==> src/rtl/id_ex_stage.sv <==
// id_ex_stage: ID/EX pipeline register with load-use stall detection and M/W operand forwarding.
// Optional 32-bit saturating bubble counter when BUBBLE_CNT_EN is defined.
module id_ex_stage (
   input  logic        clk,
   input  logic        reset,
   input  logic [31:0] PC_D,
   input  logic [31:0] IR_D,
   input  logic [31:0] RD1_D,
   input  logic [31:0] RD2_D,
   input  logic [31:0] imm_D,
   input  logic        flush_in,
   input  logic        we_M,
   input  logic [4:0]  wa_M,
   input  logic [31:0] wd_M,
   input  logic        we_W,
   input  logic [4:0]  wa_W,
   input  logic [31:0] wd_W,
   output logic        stall_D,
   output logic [31:0] PC_E,
   output logic [31:0] IR_E,
   output logic [31:0] imm_E,
   output logic [31:0] RD1_E,
   output logic [31:0] RD2_E,
   output logic [4:0]  dst_E,
   output logic        valid_E
`ifdef BUBBLE_CNT_EN
   ,
   output logic [31:0] bubble_cnt
`endif
);
   logic [5:0]  op_d;
   logic [4:0]  dst_d;
   logic [4:0]  rs_e;
   logic [4:0]  rt_e;
   logic [31:0] rd1_q;
   logic [31:0] rd2_q;
   logic        bubble;

   always_comb begin
      op_d    = IR_D[31:26];
      dst_d   = (op_d == 6'h00 && IR_D != 32'd0) ? IR_D[15:11] :
                (op_d == 6'h0D || op_d == 6'h0F || op_d == 6'h23) ? IR_D[20:16] :
                (op_d == 6'h03) ? 5'd31 : 5'd0;
      stall_D = IR_E[31:26] == 6'h23 && dst_E != 5'd0 &&
                (dst_E == IR_D[25:21] || dst_E == IR_D[20:16]);
      bubble  = stall_D || flush_in;
      rs_e    = IR_E[25:21];
      rt_e    = IR_E[20:16];
      // MEM wins over WB; register 0 is never forwarded
      RD1_E   = (we_M && wa_M != 5'd0 && wa_M == rs_e) ? wd_M :
                (we_W && wa_W != 5'd0 && wa_W == rs_e) ? wd_W : rd1_q;
      RD2_E   = (we_M && wa_M != 5'd0 && wa_M == rt_e) ? wd_M :
                (we_W && wa_W != 5'd0 && wa_W == rt_e) ? wd_W : rd2_q;
   end

   always_ff @(posedge clk) begin
      if (!reset || bubble) begin
         PC_E    <= '0;
         IR_E    <= '0;
         imm_E   <= '0;
         rd1_q   <= '0;
         rd2_q   <= '0;
         dst_E   <= '0;
         valid_E <= 1'b0;
      end else begin
         PC_E    <= PC_D;
         IR_E    <= IR_D;
         imm_E   <= imm_D;
         rd1_q   <= RD1_D;
         rd2_q   <= RD2_D;
         dst_E   <= dst_d;
         valid_E <= 1'b1;
      end
   end

`ifdef BUBBLE_CNT_EN
   always_ff @(posedge clk) begin
      if (!reset)
         bubble_cnt <= '0;
      else if (bubble && bubble_cnt != '1)
         bubble_cnt <= bubble_cnt + 32'd1;
   end
`endif
endmodule

==> config.mk <==
export PLATFORM = asap7
export DESIGN_NAME = id_ex_stage
export DESIGN_NICKNAME = d
export VERILOG_FILES = /design/src/rtl/id_ex_stage.sv
export SDC_FILE = /design/constraint.sdc
export NUM_CORES = 1
export LEC_CHECK = 0
export ABC_AREA = 1
export ABC_CLOCK_PERIOD_IN_PS = 450
export BUFFER_PORTS_ARGS = -buffer_cell BUFx2_ASAP7_75t_R
export CAP_MARGIN = 10
export CORE_MARGIN = 2
export CORE_UTILIZATION = 44
export CORNER = TC
export CTS_BUF_LIST = BUFx8_ASAP7_75t_R
export CTS_CLUSTER_DIAMETER = 8
export DETAILED_ROUTE_END_ITERATION = 7
export HOLD_SLACK_MARGIN = 6.0
export PLACE_DENSITY = 0.74
export RECOVER_POWER = 100
export SYNTH_ARGS = -nofsm -noshare
export SYNTH_HDL_FRONTEND = slang
export SYNTH_SLANG_ARGS = --single-unit
==> constraint.sdc <==
# times in ps, capacitances in fF
create_clock -name clk -period 450 [get_ports clk]
set_clock_uncertainty 15 [all_clocks]
set_input_delay 45 -clock clk [delete_from_list [all_inputs] [get_ports clk]]
set_output_delay 45 -clock clk [all_outputs]
set_load 2 [all_outputs]
==> impl_metrics.ini, run 1 <==
[power_and_ir_drop]
pwr-share-clk = 0.315
p_total_mw = 1.02
power_frac_seq = 0.450
power_switching_mw = 0.291
leakage_nw = 166
swShare = 0.286
peakVddDrop_mv = 2.73
power_density_nw_per_um2 = 5530
comb_power_share = 0.235
internal_power_mw = 0.726

[sta]
max_freq_ghz = 2.26
fin_crit_ps = 442
rsz0062_at_grt = false
setup_slack_ps = 7.92
max_slew_margin = 0.295
post-route-period-util = 0.982
worstMarginPinSlew_ps = 226
fin_hold_ws_ps = 9.38
finalSetupTns_ps = 0
finalMaxSlewViolations = 0
final-setup-viol-count = 0
report.final.hold_viol_count = 0

[worst_setup_path]
required_ps = 390
cp-start-kind = flop
cp_max_fo = 32
end_kind = primary output
cp.arrival_ps = 382
criticalPathCategory = reg -> out

[logic_synthesis]
ys_warn_count = 1
synth_area_um2 = 129
netlist_instances = 1016
synthTopCellsByArea = DFFHQNx1 38%, NOR2x2 16%, AOI21x1 12%, INVx1 8.9%, NOR2x1 8.6%
syn_nets = 1255
synth_top_area_share = 0.376
ys_ff_latch = 166
ys_seq_area_frac = 0.376
synth_top_area_cell = DFFHQNx1
syn_area_per_cell_um2 = 0.127
synth.distinct_cells = 21

[clock_network]
cts-buffers-inserted = 17
max-clock-path-buffers = 2
clkSinkCount = 166
h-tree-depth = 4
cts_setup_buffers = 0
cts_tree = built
clkTransAtPathRegs_ps = 17
clk_latency_ps = 66
cts-root-buf = BUFx8

[place]
preCtsSetupSlack_ps = 100
portBuffers = 405
finalWeightedCongestion = 0.582
dpl.hpwl_um = 2930

[global_route]
grt_usage = 0.104
grt_max_degree = 49
gr-total-overflow = 0
grt_pass1_wl_um = 5870
grt_pass1_vias = 10708

[detailed_routing]
detail_route.wl_per_cell_um = 2.07
wirelength_um = 3850
vias = 10553
drt_pass1_iterations = 4
m2Wirelength_um = 1160
m4_length_um = 607
drt_iter0_drc = 92
drc = 0
detail-route-antenna-nets = 0
routed_via_density = 5.68
route.m3.wl_um = 1740

[floorplanning]
die_x_um = 21.1
rows = 62
core_area_um2 = 285
dieArea_um2 = 445
start_util = 0.452
pin_count = 406
die_h_um = 21.1

[final_layout]
final_cell_mix = 720 x BUFx2, 262 x INVx1, 166 x DFFHQNx1, 139 x NOR2x2, 128 x AOI21x1
final_common_cell = BUFx2
nNetsFinal = 1961
diodes = 0
drive_above_1_share = 0.575
areaGrowthSynthToFinish_pct = 43.2

[run_status]
status = finished clean

[worst_hold_path]
hold_class = in -> reg

[run]
maxCapViolCount = 0
[routing by layer]
| layer | track usage | vias to the layer above |
|---|---|---|
| M5 | 0.0556 | 6 |
| M3 | 0.202 | 753 |
| M2 | 0.184 | 5221 |
| M4 | 0.0748 | 262 |
| M1 | - | 4305 |
| M6 | 0 | 6 |
| M7 | 0 | - |
[kinds of logic after synthesis]
family | after synthesis | synth area share
AOI/OAI and AO/OA | 138 | 0.125
xor gates and xnor gates | 30 | 0.0383
DFF | 166 | 0.376
and+or+nand+nor | 370 | 0.321
buffers and inverters | 312 | 0.139
[cell usage after synthesis, drive strengths merged]
library cell	n
AND2	3
AND4	4
AOI21	128
BUF	43
DFFHQN	166
INV	269
NAND2	19
NAND3	7
NOR2	266
NOR3	4
OAI21	10
OR2	66
OR4	1
XNOR2	10
XOR2	20
[timing repair]
action                                  4_1_cts  5_1_grt
hold endpoints to repair                    162        2
endpoints found under the setup margin        0        1
resized for setup                             0        1
hold buffers                                301        2
[registers in the layout, summed over array words and instances (netlist names)]
register / cells
IR_E: 32
PC_E: 32
imm_E: 32
rd1_q: 32
rd2_q: 32
dst_E: 5
valid_E: 1
[metrics by stage]
| stage | util | instances | cell area [um2] |
|---|---|---|---|
| final | 0.647 | 1857 | 184 |
| after detailed placement | 0.557 | 1524 | 158 |
| after CTS | 0.649 | 1855 | 185 |
| after floorplan | - | 1016 | 129 |
| after global routing | 0.647 | 1857 | 184 |
| after global placement | 0.557 | 1524 | 158 |
[worst max-delay path, stage by stage, from the launching register on]
cell      delay [ps]
DFFHQNx1          66
XOR2x2            38
NAND3x1           15
NOR3x1            19
BUFx4             48
AOI21x1           40
AOI21x1           16
BUFx2             25
[worst paths after layout]
check | end | startpoint | cells after the start | slack (ps)
max | RD1_E[4] | IR_E[24]$_SDFF_PP0_ | 7 | 8
min | IR_E[25]$_SDFF_PP0_ | IR_D[25] | 4 | 9
max reg2reg | imm_E[9]$_SDFF_PP0_ | dst_E[0]$_SDFF_PP0_ | 7 | 45
min reg2reg | IR_E[21]$_SDFF_PP0_ | IR_E[29]$_SDFF_PP0_ | 4 | 120
[final cells by class]
class	instances	area, um2
Sequential cell	166	48.4
Clock inverter	11	0.948
Tap cell	124	3.62
Inverter	269	11.9
Timing Repair Buffer	730	53.7
Fill cell	1356	101
Clock buffer	19	3.32
Multi-Input combinational cell	538	62.4
[power by group through the flow]
stage | Combinational, mW | Clock, mW | Sequential [mW]
after floorplan | 0.120 | 0 | 0.472
after global placement | 0.192 | 0 | 0.473
after detailed placement | 0.193 | 0 | 0.473
after CTS | 0.238 | 0.324 | 0.458
after global routing | 0.250 | 0.337 | 0.458
final | 0.240 | 0.321 | 0.458
Power figures use the tool's default switching activity.
==> inputs of run 2 (changes only) <==
--- a/config.mk
+++ b/config.mk
@@ -8,3 +8,3 @@
 export ABC_AREA = 1
-export ABC_CLOCK_PERIOD_IN_PS = 450
+export ABC_CLOCK_PERIOD_IN_PS = 570
 export BUFFER_PORTS_ARGS = -buffer_cell BUFx2_ASAP7_75t_R
@@ -17,2 +17,3 @@
 export DETAILED_ROUTE_END_ITERATION = 7
+export GPL_ROUTABILITY_DRIVEN = 0
 export HOLD_SLACK_MARGIN = 6.0
==> constraint.sdc (replaced) <==
# times in ps, capacitances in fF
create_clock -name clk -period 570 [get_ports clk]
set_clock_uncertainty 15 [all_clocks]
set_input_delay 28.5 -clock clk [delete_from_list [all_inputs] [get_ports clk]]
set_output_delay 28.5 -clock clk [all_outputs]
set_load 2 [all_outputs]
==> run 2 against run 1 <==
Compared with the run above:
- the run now ends with slew limit unresolved
- power is 18% lower
- die area did not move
- first-iteration DRC count grew 71%
- combinational power is 14% lower
- via count grew 9.9%
- final area grew 4.7%
- non-clock buffer count rose by 147
- largest cell class is now buffers
==> impl_metrics.ini, run 2 (same netlist as run 1, synthesis figures left out) <==
[worst_setup_path]
required_ps = 609
max_stage_delay_ps = 163
cp-start-kind = flop
cp_common_cell = NOR2x1
end_kind = flop
criticalPathCategory = reg -> reg
crit_slowest_cell = BUFx2
path_cells = XNOR2x1 > NOR2x1 > NAND3x1 > AND2x2 > OAI21x1 > BUFx2 > NOR2x1
cp_max_fo = 32
cp.arrival_ps = 512

[floorplanning]
start_util = 0.452
rows = 62
pin_count = 406
die_x_um = 21.1
die_h_um = 21.1
dieArea_um2 = 445
core_area_um2 = 285

[detailed_routing]
drt_iter0_drc = 157
routed_via_density = 5.79
wirelength_um = 4240
vias = 11603
route.m3.wl_um = 1990
detail_route.wl_per_cell_um = 2.12
m4_length_um = 612
drt_pass1_iterations = 3
detail-route-antenna-nets = 0
m2Wirelength_um = 1280
drc = 0

[clock_network]
cts_tree = built
hold_buffers = 312
clkTransAtPathRegs_ps = 21
cts-buffers-inserted = 17
max-clock-path-buffers = 2
clkSinkCount = 166
cts_setup_buffers = 0
h-tree-depth = 4
cts-root-buf = BUFx8
clk_latency_ps = 66
ctsResizeCount = 0

[sta]
worstMarginPinSlew_ps = 334
final-setup-viol-count = 0
max_freq_ghz = 2.11
rsz0062_at_grt = false
finalSetupTns_ps = 0
report.final.hold_viol_count = 0
post-route-period-util = 0.830
finalMaxSlewViolations = 33
fin_crit_ps = 473
max_slew_margin = -0.0430

[power_and_ir_drop]
power_density_nw_per_um2 = 4310
p_total_mw = 0.831
leakage_nw = 173
peakVddDrop_mv = 2.24

[global_route]
grt_pass1_wl_um = 5910
grt_max_degree = 47
gr-total-overflow = 0
grt_usage = 0.105
grt_pass1_vias = 10658

[final_layout]
final_util = 0.678
nNetsFinal = 2108
areaGrowthSynthToFinish_pct = 50.0
final_common_cell = BUFx2
final_cell_area_um2 = 193
fin_cells = 2005
final_cell_mix = 871 x BUFx2, 262 x INVx1, 166 x DFFHQNx1, 163 x NOR2x1, 128 x AOI21x1
drive_above_1_share = 0.590
diodes = 0

[run_status]
status = finished, violations left
violations = slew limit

[place]
dpl.hpwl_um = 2850
portBuffers = 405
dpl_cell_area_um2 = 157
place_inst = 1517

[worst_hold_path]
hold_class = in -> reg

[run]
maxCapViolCount = 0
==> run 2: changes by cell type in the layout (fill, tap and decap cells not counted), sizes merged <==
cell and change:
CKINVDC +1, INV +2, BUF +145
==> run 2: per-layer routing <==
metal | vias to the layer above | track usage | part of all wire
M1 | 4602 | - | -
M2 | 5832 | 0.188 | 0.30
M3 | 871 | 0.204 | 0.47
M4 | 284 | 0.0724 | 0.14
M5 | 8 | 0.0568 | 0.084
M6 | 6 | 0 | 0
M7 | - | 0 | 0
==> run 2: area by class of cell <==
type                    count  area, um2
fillers                  1225       91.8
repair buffers            877       64.1
multi-input cells         538       60.3
flip-flops and latches    166       48.4
inverters                 269       11.9
well taps                 124       3.62
clock buffers              17       2.97
clock inverters            14       1.69
==> run 2: where the power goes <==
part	switching, mW	internal, mW	leakage, nW
combinational	0.0978	0.108	130
sequential	0.00490	0.356	37.2
clock	0.148	0.117	5.92
total	0.251	0.580	173
==> run 2: worst paths after layout <==
kind	startpoint	endpoint	slack, ps	cells past startpoint
setup / recovery	dst_E[1]$_SDFF_PP0_	rd2_q[31]$_SDFF_PP0_	97	7
hold / removal	flush_in	rd1_q[4]$_SDFF_PP0_	4	4
setup reg to reg	dst_E[1]$_SDFF_PP0_	rd2_q[31]$_SDFF_PP0_	97	7
hold reg to reg	IR_E[29]$_SDFF_PP0_	rd1_q[4]$_SDFF_PP0_	120	4
==> run 2: worst max-delay path: cells and delay by family (launching register included) <==
kind	cells	cell delay, ps
buf+inv	1	163
simple gates	4	87
flops	1	71
compound gates	1	68
xor+xnor	1	31
==> run 2: metrics by stage <==
stage          hold WS [ps]  setup WS [ps]
2_1_floorplan          18.7            289
3_3_place_gp           36.4            208
3_5_place_dp           37.2            205
4_1_cts               -31.3            134
5_1_grt                4.20           85.2
6_report               4.12           96.9
